**src/rtl/alu_pkg.sv**
```systemverilog
// Shared definitions for the ALU: opcode type and opcode encodings.
package alu_pkg;

    typedef logic [1:0] alu_op_t;

    localparam alu_op_t OP_ADD = 2'b00;
    localparam alu_op_t OP_SUB = 2'b01;
    localparam alu_op_t OP_AND = 2'b10;
    localparam alu_op_t OP_OR  = 2'b11;

endpackage

```
**src/rtl/alu_core.sv**
```systemverilog
// Combinational ALU datapath: next result and status flags from operands and opcode.
import alu_pkg::*;

module alu_core #(
    parameter int unsigned WIDTH = 8
) (
    input  logic [WIDTH-1:0] a,
    input  logic [WIDTH-1:0] b,
    input  alu_op_t          ALUCtrl,
    output logic [WIDTH-1:0] res,
    output logic             carry,
    output logic             zero,
    output logic             ovf
);

    logic [WIDTH:0] sum;
    logic [WIDTH:0] diff;

    // Widened add and subtract; subtraction as a + ~b + 1 so bit WIDTH is the no-borrow flag.
    always_comb begin
        sum  = {1'b0, a} + {1'b0, b};
        diff = {1'b0, a} + {1'b0, ~b} + {{WIDTH{1'b0}}, 1'b1};
    end

    // Opcode decode; unknown codes fall back to ADD so nothing X leaks into the registers.
    always_comb begin
        res   = '0;
        carry = 1'b0;
        ovf   = 1'b0;
        case (ALUCtrl)
            OP_ADD: begin
                res   = sum[WIDTH-1:0];
                carry = sum[WIDTH];
                ovf   = (a[WIDTH-1] == b[WIDTH-1]) && (sum[WIDTH-1] != a[WIDTH-1]);
            end
            OP_SUB: begin
                res   = diff[WIDTH-1:0];
                carry = diff[WIDTH];
                ovf   = (a[WIDTH-1] != b[WIDTH-1]) && (diff[WIDTH-1] != a[WIDTH-1]);
            end
            OP_AND: begin
                res = a & b;
            end
            OP_OR: begin
                res = a | b;
            end
            default: begin
                res   = sum[WIDTH-1:0];
                carry = sum[WIDTH];
                ovf   = (a[WIDTH-1] == b[WIDTH-1]) && (sum[WIDTH-1] != a[WIDTH-1]);
            end
        endcase
        zero = (res == '0);
    end

endmodule

```
**src/rtl/alu.sv**
```systemverilog
// Registered ALU: one-cycle latency, result/flags hold when no valid input.
import alu_pkg::*;

module alu #(
    parameter int unsigned WIDTH = 8
) (
    input  logic             clk,
    input  logic             rst,
    input  logic [WIDTH-1:0] a,
    input  logic [WIDTH-1:0] b,
    input  alu_op_t          ALUCtrl,
    input  logic             in_valid,
    output logic [WIDTH-1:0] res,
    output logic             carry,
    output logic             zero,
    output logic             ovf,
    output logic             out_valid
);

    logic [WIDTH-1:0] res_next;
    logic             carry_next;
    logic             zero_next;
    logic             ovf_next;

    alu_core #(
        .WIDTH(WIDTH)
    ) u_core (
        .a       (a),
        .b       (b),
        .ALUCtrl (ALUCtrl),
        .res     (res_next),
        .carry   (carry_next),
        .zero    (zero_next),
        .ovf     (ovf_next)
    );

    // Output registers: reset wins, valid inputs load, otherwise result and flags hold.
    always_ff @(posedge clk) begin
        if (rst) begin
            res       <= '0;
            carry     <= 1'b0;
            zero      <= 1'b0;
            ovf       <= 1'b0;
            out_valid <= 1'b0;
        end else begin
            out_valid <= in_valid;
            if (in_valid) begin
                res   <= res_next;
                carry <= carry_next;
                zero  <= zero_next;
                ovf   <= ovf_next;
            end
        end
    end

endmodule

```
**config.mk**
```make
export PLATFORM = ihp-sg13g2
export DESIGN_NAME = alu
export DESIGN_NICKNAME = d
export VERILOG_FILES = /design/src/rtl/alu_pkg.sv /design/src/rtl/alu_core.sv /design/src/rtl/alu.sv
export SDC_FILE = /design/constraint.sdc
export NUM_CORES = 1
export LEC_CHECK = 0
export BUFFER_PORTS_ARGS = -buffer_cell sg13g2_buf_4
export CAP_MARGIN = 20
export CORE_MARGIN = 18
export CORE_UTILIZATION = 62
export CTS_CLUSTER_SIZE = 8
export DETAILED_ROUTE_END_ITERATION = 10
export GPL_TIMING_DRIVEN = 0
export PLACE_DENSITY_LB_ADDON = 0.05
export SKIP_CTS_REPAIR_TIMING = 1
export SYNTH_ARGS = -nofsm -noshare
export SYNTH_HDL_FRONTEND = slang
export SYNTH_SLANG_ARGS = --single-unit
```
**constraint.sdc**
```tcl
create_clock -name clk -period 2.2 [get_ports clk]
set_input_delay 0.11 -clock clk [delete_from_list [all_inputs] [get_ports clk]]
set_output_delay 0.11 -clock clk [all_outputs]
set_load 0.05 [all_outputs]
```
==> run_results.csv, run 1 <==
group,metric,value,unit
status,status,"complete, no violations",
setup_path,max_stage_delay,0.24,ns
clock_tree,ctsRootBufferMaster,"buf_2",
synth,synth_area,2740,sq um
sta,fanout_violations,0,
clock_tree,clk_path_buf_depth,2,
floorplan,std_cell_rows,17,
routing,post_drt_via_cell_ratio,6.31,
global_routing,grt_busiest_layer,"Metal2",
routing,drc,0,
synth,ys_ff_latch,12,
synth,synth_warnings,1,
synth,ys_types,30,
finish,fillers,223,
routing,drt_pre_antenna_iters,4,
routing,wl_per_cell,21.1,microns
hold_path,min_from,"rst",
setup_path,arrival,1.71,ns
routing,dr_wl_metal3,2370,microns
clock_tree,cts_buffers,3,
sta,max-slew-margin-rel,89.7,%
global_routing,antenna_found_initial,0,
sta,fin_skew,0,ns
synth,dominantRegCellSynth,"dfrbpq_1",
global_routing,grt_pass1_vias,1752,
sta,worstMarginPinSlew,0.257,ns
flow_run,cap_violations,0,
hold_path,hold_end,"res[2]$_SDFFE_PP0P_",
floorplan,die_h,102,microns
setup_path,crit_chain,"buf_4 > buf_8 > buf_1 > nand3_1 > a221oi_1 > o21ai_1 > a221oi_1 > nor2_1 > and2_1 > a21o_1 > a22oi_1 > a21o_1",
global_routing,grtUsagemetal2,24.3,%
sta,finalSetupTns,0,ns
sta,timing.final.crit_share,75.5,%
floorplan,start_util,64.8,%
setup_path,r2r_cells,3,
floorplan,tap_cells,0,
hold_path,min_path_cells,2,
clock_tree,path_clk_slew,0.07,ns
routing,drtAntennaViolNets,0,
routing,vias,1861,
routing,metal4_length,435,microns
setup_path,r2r-start,"res[1]$_SDFFE_PP0P_",
routing,wl_metal2,3420,microns
synth,avgSynthCellArea,11.3,sq um
floorplan,ios,33,
synth,yosysSeqAreaShare,21.5,%
global_routing,grt_max_degree,9,
setup_path,r2r_end,"res[1]$_SDFFE_PP0P_",
finish,final_nets,318,
finish,drive_above_1_share,14.6,%
setup_path,regToRegSetupSlack,1.65,ns
global_routing,grt_overflow,0,
sta,setup_viol,0,
sta,drv_slew,0,
clock_tree,cts_tree,"built",
global_routing,track_usage,8.50,%
power_and_ir_drop,p_leak,71.9,nW
setup_path,worstPathRequired,2.25,ns
clock_tree,clkSinkCount,12,
global_routing,use_metal4,0.186,%
setup_path,critPathLaunchType,"input pin",
sta,final_hold_viol_count,0,
finish,fin_util,78.9,%
power_and_ir_drop,peakVddDrop,1510,uV
floorplan,die_area,10500,sq um
setup_path,worstSetupEndpointType,"flop",
finish,register_area,588,sq um
finish,synthToLayoutAreaGrowth,21.7,%
hold_path,hold_path.class,"input pin to flop",
finish,multi_input_area,1880,sq um
routing,totalWireLength,6230,microns
setup_path,critPathMaxFanout,8,
floorplan,die_w,102,microns
setup_path,worstSetupPathType,"input pin to flop",
clock_tree,htree_num_levels,1,
global_routing,grt_pass1_wl,10500,microns
floorplan,core,4230,sq um
finish,num_antenna_cells,0,
power_and_ir_drop,powerDensity,185,nW/um^2
sta,rsz0062_at_grt,"no",
clock_tree,clk_latency,0.17,ns
placed_design,io_buffers,28,
routing,drtIter0Drc,140,
placed_design,dp_hpwl,5300,microns
sta,fmax,602,MHz
global_routing,metal3_usage,11.3,%
setup_path,crit_slowest_cell,"a221oi_1",
sta,min_period,1.66,ns
placed_design,finalWeightedCongestion,0.474,
synth,syn-instance-count,242,
[cell usage in the layout (no fill, tap or decap), types with 6 or more instances in the layout]
master,instances
buf_4,32
a22oi_1,7
dfrbpq_1,12
buf_1,14
inv_1,16
tiehi,12
and2_1,8
nand2_1,30
nand3_1,11
a21o_1,6
nor2_1,29
o21ai_1,34
a221oi_1,10
a21oi_1,30
xor2_1,6
nor3_1,7
[flip-flops by register name, indices dropped and copies added, names as in the netlist]
| signal | flops |
|---|---|
| zero | 1 |
| out_valid | 1 |
| carry | 1 |
| ovf | 1 |
| res | 8 |
[cells in the mapped netlist (all sizes together), types with 4 or more instances]
cell type	number	area, sq um
inv	17	94.3
nor2	29	210
nand2	30	218
nor3	8	79.8
nand3	11	99.8
and2	8	72.6
dfrbpq	12	588
xor2	6	87.1
buf	12	169
a221oi	10	145
nor2b	5	45.4
a21oi	30	272
o21ai	34	308
a22oi	7	75.9
or2	4	36.3
a21o	6	76.2
[kinds of logic (layout without fill, tap and decap cells)]
family,Yosys count,after routing,synth area share (%)
buffers and inverters,29,71,9.60
XOR/XNOR,7,7,3.71
multiplexers,1,1,0.662
AO/OA/AOI/OAI,87,87,32.0
flip-flops,12,12,21.5
AND/OR/NAND/NOR,105,105,32.3
other,1,12,0.265
[cell type report]
class | instances | share of cell area, %
sequential | 12 | 17.6
timing repair buffer | 39 | 14.6
buffer | 12 | 5.06
tie | 12 | 2.61
clock buffer | 3 | 0.817
inverter | 17 | 2.83
multi-input combinational | 200 | 56.5
[worst max-delay path by stage]
stage               slack, ns  startpoint                 to
floorplan                0.86        b[0]  zero$_SDFFE_PP0P_
global placement         0.57        a[0]  zero$_SDFFE_PP0P_
detailed placement       0.39        a[0]  zero$_SDFFE_PP0P_
CTS                      0.56        a[0]  zero$_SDFFE_PP0P_
global route             0.46        a[0]  zero$_SDFFE_PP0P_
finish                   0.54        a[0]  zero$_SDFFE_PP0P_
[metrics by stage]
stage / instances / hold WS (ns) / setup slack [ns] / cell area [sq um] / total power, mW
final: 295 / 0.0794 / 0.540 / 3330 / 0.617
after global routing: 295 / 0.0764 / 0.459 / 3330 / 0.648
after CTS: 295 / 0.0809 / 0.557 / 3330 / 0.615
after detailed placement: 292 / 0.267 / 0.388 / 3310 / 0.547
after global placement: 281 / 0.265 / 0.570 / 3230 / 0.536
after floorplan: 253 / 0.163 / 0.858 / 2820 / 0.469
[report_power, final]
group | internal [mW] | total [mW] | switching, mW
combinational | 0.0925 | 0.230 | 0.137
sequential | 0.309 | 0.314 | 0.00473
clock | 0.0274 | 0.0732 | 0.0457
total | 0.429 | 0.617 | 0.188
[per-layer routing]
metal	vias to the layer above	part of all wire (%)
Metal1	956	-
Metal2	826	55
Metal3	79	38
Metal4	0	7.0
Metal5	-	0
[worst max-delay path, delay by kind of cell]
kind | cells | cell delay [ns]
AO/OA/AOI/OAI | 6 | 0.95
buffers and inverters | 3 | 0.30
AND/OR/NAND/NOR | 3 | 0.36
Note: power is estimated with default switching activity, not from simulation.
==> run 2, diff against run 1 <==
CORE_UTILIZATION = 58   (was 62)
clock period = 1.55 ns   (was 2.2 ns; I/O delays follow)
==> run 2 against run 1 <==
Sequential power grew 42%. Setup slack lost 0.46 ns. Combinational power grew 58%. Design area grew 7.1%. Utilization grew 2.6 points. Global-route usage shrank 0.49 points. Critical path type unchanged.
==> run_results.csv, run 2 (synthesis results as in run 1) <==
group,metric,value,unit
status,status,"complete, no violations",
power_and_ir_drop,p_leak,75.4,nW
clock_tree,htree_num_levels,1,
routing,drt_pre_antenna_iters,4,
setup_path,worstPathRequired,1.61,ns
sta,fmax,681,MHz
placed_design,io_buffers,28,
power_and_ir_drop,powerDensity,254,nW/um^2
clock_tree,ctsRootBufferMaster,"buf_2",
sta,whs,0.0541,ns
global_routing,grt_pass1_wl,10300,microns
routing,vias,2000,
finish,synthToLayoutAreaGrowth,30.3,%
hold_path,min_path_cells,2,
sta,fanout_violations,0,
finish,largest_reg_flops,8,
setup_path,r2r-start,"res[1]$_SDFFE_PP0P_",
sta,max-slew-margin-rel,89.6,%
routing,drtAntennaViolNets,0,
sta,worstMarginPinSlew,0.261,ns
finish,final_area,3570,sq um
routing,metal4_length,674,microns
sta,min_period,1.47,ns
global_routing,antenna_found_initial,0,
sta,drv_slew,0,
hold_path,hold_path.class,"input pin to flop",
setup_path,arrival,1.53,ns
power_and_ir_drop,peakVddDrop,2650,uV
finish,num_antenna_cells,0,
setup_path,critPathLaunchType,"input pin",
routing,wl_metal2,3280,microns
global_routing,grt_pass1_vias,1835,
clock_tree,path_clk_slew,0.07,ns
finish,largest-register,"res",
global_routing,grt_max_degree,9,
clock_tree,clkSinkCount,12,
finish,fin_util,81.5,%
clock_tree,cts_buffers,3,
routing,highest_layer,"Metal5",
placed_design,finalWeightedCongestion,0.471,
sta,timing.final.ws_setup,0.0826,ns
finish,drive_above_1_share,17.3,%
floorplan,start_util,62.6,%
flow_run,cap_violations,0,
floorplan,core,4380,sq um
clock_tree,clk_path_buf_depth,2,
finish,final_nets,329,
floorplan,die_area,11000,sq um
routing,totalWireLength,6700,microns
hold_path,hold_end,"res[3]$_SDFFE_PP0P_",
setup_path,regToRegSetupSlack,0.99,ns
floorplan,tap_cells,0,
floorplan,die_w,105,microns
setup_path,r2r_end,"res[1]$_SDFFE_PP0P_",
sta,final_hold_viol_count,0,
setup_path,r2r_cells,3,
routing,drc,0,
floorplan,die_h,105,microns
sta,finalSetupTns,0,ns
finish,fillers,206,
finish,final_common_cell,"o21ai_1",
sta,setup_viol,0,
finish,final_cell_mix,"o21ai_1, buf_4, nand2_1",
routing,post_drt_via_cell_ratio,6.54,
hold_path,min_from,"rst",
routing,wl_per_cell,21.9,microns
floorplan,ios,33,
sta,timing.final.crit_share,94.7,%
sta,fin_skew,0,ns
placed_design,place_area,3310,sq um
clock_tree,clk_latency,0.16,ns
setup_path,worstSetupEndpointType,"flop",
sta,rsz0062_at_grt,"yes",
global_routing,track_usage,8.00,%
routing,drtIter0Drc,219,
setup_path,critPathMaxFanout,5,
setup_path,worstSetupPathType,"input pin to flop",
floorplan,std_cell_rows,17,
placed_design,dp_hpwl,5040,microns
routing,dr_wl_metal3,2730,microns
placed_design,dp_slack,-0.224,ns
clock_tree,cts_tree,"built",
global_routing,grt_overflow,0,
run 2: cell count changes in the layout (fill, tap and decap cells not counted), sizes merged:
cell / delta
buf: +11
run 2: critical path: stages:
cell and delay [ns]:
buf_16 0.06, buf_16 0.07, buf_16 0.07, buf_2 0.08, a21oi_2 0.08, a221oi_1 0.07, o21ai_1 0.26, buf_1 0.14
nand2_2 0.06, a21o_1 0.12, a22oi_1 0.09, a21oi_2 0.08, a22oi_1 0.13, a21o_1 0.13
run 2: per-stage QoR:
step           std cells  total power, mW
3_5_place_dp         292            0.776
4_1_cts              295            0.870
5_1_grt              306            0.961
2_1_floorplan        253            0.666
3_3_place_gp         281            0.761
6_report             306            0.908
run 2: how the worst max path moves through the flow:
stage | end | slack, ns | start
after detailed placement | zero$_SDFFE_PP0P_ | -0.22 | a[0]
after floorplan | zero$_SDFFE_PP0P_ | 0.24 | b[0]
after CTS | zero$_SDFFE_PP0P_ | -0.05 | a[0]
after global placement | zero$_SDFFE_PP0P_ | -0.04 | a[1]
after global routing | zero$_SDFFE_PP0P_ | -0.06 | a[1]
final | zero$_SDFFE_PP0P_ | 0.08 | a[0]
run 2: final cells by class:
type / count / area (sq um) / area share (%)
Buffer: 12 / 191 / 5.34
Tie cell: 12 / 87.1 / 2.44
Multi-Input combinational cell: 200 / 1910 / 53.4
Inverter: 17 / 94.3 / 2.64
Clock buffer: 3 / 27.2 / 0.762
Timing Repair Buffer: 50 / 677 / 19.0
Sequential cell: 12 / 588 / 16.5
run 2: per-layer routing:
layer / vias up / GRT usage [%]
Metal5: - / 0
Metal4: 5 / 0
Metal3: 133 / 12.0
Metal2: 881 / 21.2
Metal1: 981 / -
run 2: power breakdown:
| group | total [mW] | switching, mW | internal (mW) |
|---|---|---|---|
| clock network | 0.0991 | 0.0603 | 0.0388 |
| logic | 0.363 | 0.208 | 0.155 |
| registers | 0.446 | 0.00683 | 0.440 |
==> run 3, diff against run 2 <==
GPL_TIMING_DRIVEN = 1   (was 0)
==> run 3 against run 2 <==
Count of clock-buffer cells in the layout unchanged. Routed wire length is 14% lower. Sequential share of layout area up 1.3 points. Register-to-register slack gained 0.02 ns. Total power down 4.4%. Worst hold slack lost 0.0094 ns. Clock power is 4% higher. Critical path depth is 3 lower. Cell count fell by 2.6%. Critical endpoint is now res[6]$_SDFFE_PP0P_. Largest power group unchanged.
==> run_results.csv, run 3 (synthesis results as in run 1) <==
group,metric,value,unit
clock_tree,clk_latency,0.18,ns
floorplan,die_area,11000,sq um
floorplan,start_util,62.6,%
sta,rsz0062_at_grt,"no",
setup_path,worstSetupPathType,"input pin to flop",
clock_tree,htree_num_levels,1,
clock_tree,cts_tree,"built",
setup_path,r2r-start,"res[6]$_SDFFE_PP0P_",
finish,num_antenna_cells,0,
floorplan,die_w,105,microns
power_and_ir_drop,peakVddDrop,1770,uV
clock_tree,clk_path_buf_depth,2,
setup_path,critPathLaunchType,"input pin",
finish,fillers,239,
sta,fin_skew,0,ns
power_and_ir_drop,totalPowerFinal,0.868,mW
sta,final_hold_viol_count,0,
power_and_ir_drop,clkPwrFrac,11.9,%
clock_tree,clkSinkCount,12,
sta,finalSetupTns,0,ns
setup_path,r2r_cells,3,
setup_path,crit_start,"b[0]",
status,status,"complete, no violations",
finish,final_cell_mix,"o21ai_1, buf_4, nand2_1, a21oi_1, nor2_1",
sta,worstMarginPinSlew,0.249,ns
finish,final_common_cell,"o21ai_1",
hold_path,hold_path.class,"input pin to flop",
setup_path,regToRegSetupSlack,1.01,ns
power_and_ir_drop,p_switching,0.262,mW
placed_design,io_buffers,32,
setup_path,critPathMaxFanout,4,
clock_tree,ctsRootBufferMaster,"buf_2",
finish,fin_util,75.4,%
placed_design,finalWeightedCongestion,0.473,
floorplan,std_cell_rows,17,
global_routing,track_usage,7.53,%
sta,max-slew-margin-rel,90.1,%
power_and_ir_drop,internal-power,0.606,mW
floorplan,die_h,105,microns
routing,drtIter0Drc,115,
global_routing,antenna_found_initial,0,
routing,drt_pre_antenna_iters,4,
sta,timing.final.crit_share,87.1,%
routing,totalWireLength,5730,microns
finish,final_nets,321,
power_and_ir_drop,switching_share,30.2,%
routing,vias,1830,
global_routing,grt_overflow,0,
floorplan,ios,33,
setup_path,r2r_end,"res[6]$_SDFFE_PP0P_",
power_and_ir_drop,combPwrFrac,36.7,%
power_and_ir_drop,powerDensity,263,nW/um^2
setup_path,worstSetupEndpointType,"flop",
clock_tree,cts_buffers,3,
sta,fmax,741,MHz
sta,setup_viol,0,
setup_path,arrival,1.42,ns
finish,largest_reg_flops,8,
power_and_ir_drop,seqPwrFrac,51.4,%
floorplan,core,4380,sq um
setup_path,crit_end,"res[6]$_SDFFE_PP0P_",
finish,drive_above_1_share,12.8,%
sta,drv_slew,0,
sta,min_period,1.35,ns
global_routing,grt_pass1_vias,1743,
routing,drc,0,
finish,final_cells,298,
routing,drtAntennaViolNets,0,
routing,wl_per_cell,19.2,microns
finish,synthToLayoutAreaGrowth,20.5,%
clock_tree,path_clk_slew,0.07,ns
global_routing,grt_max_degree,9,
finish,largest-register,"res",
global_routing,grt_pass1_wl,9580,microns
power_and_ir_drop,p_leak,81.1,nW
setup_path,worstPathRequired,1.63,ns
floorplan,tap_cells,0,
sta,fanout_violations,0,
placed_design,placed_cells,295,
flow_run,cap_violations,0,
routing,post_drt_via_cell_ratio,6.14,
placed_design,dp_hpwl,4700,microns
[run 3: cell count changes in the layout (fill, tap and decap cells not counted), moves of 2 or more]
cell | before | now
buf_1 | 20 | 22
buf_8 | 4 | 0
buf_2 | 6 | 3
a21oi_1 | 28 | 30
buf_16 | 3 | 0
a21oi_2 | 2 | 0
[run 3: per-layer routing]
metal	vias to the layer above	global-route usage, %	wire [microns]
Metal4	0	0	253
Metal3	58	11.3	2390
Metal1	961	-	-
Metal2	811	19.9	3080
Metal5	-	0	0
[run 3: final cells by class]
type                       count  area (sq um)  share of cell area (%)
tie                           12          87.1                    2.64
timing repair buffer          54           624                    18.9
inverter                      17          94.3                    2.86
sequential                    12           588                    17.8
multi-input combinational    200          1880                    57.0
clock buffer                   3          27.2                   0.824
[run 3: worst max-delay path: stages]
cell	delay (ns)
buf_4	0.08
nand3_1	0.12
a221oi_1	0.24
o21ai_1	0.18
buf_1	0.11
nand2_1	0.06
a21oi_1	0.09
nor3_1	0.18
buf_1	0.12
a21oi_1	0.08
and2_1	0.09
[run 3: power by group through the flow]
stage / logic [mW] / registers (mW) / clock network [mW]
after floorplan: 0.179 / 0.486 / 0
after global placement: 0.310 / 0.454 / 0
after detailed placement: 0.315 / 0.454 / 0
after CTS: 0.316 / 0.446 / 0.106
after global routing: 0.351 / 0.446 / 0.121
final: 0.319 / 0.446 / 0.103
[run 3: per-stage QoR]
stage / setup slack (ns) / area [sq um] / hold WS [ns]
floorplan: 0.241 / 2820 / 0.130
CTS: 0.250 / 3300 / 0.0412
detailed placement: 0.0523 / 3270 / 0.236
global placement: 0.0709 / 3270 / 0.233
global route: 0.0870 / 3300 / 0.0335
finish: 0.201 / 3300 / 0.0447
[run 3: how the worst min path moves through the flow]
stage          startpoint             endpoint  cells past startpoint
2_1_floorplan         rst  res[2]$_SDFFE_PP0P_                      1
3_3_place_gp          rst  res[1]$_SDFFE_PP0P_                      2
3_5_place_dp          rst  res[1]$_SDFFE_PP0P_                      2
4_1_cts               rst  res[1]$_SDFFE_PP0P_                      2
5_1_grt               rst  res[2]$_SDFFE_PP0P_                      2
6_report              rst  res[2]$_SDFFE_PP0P_                      2
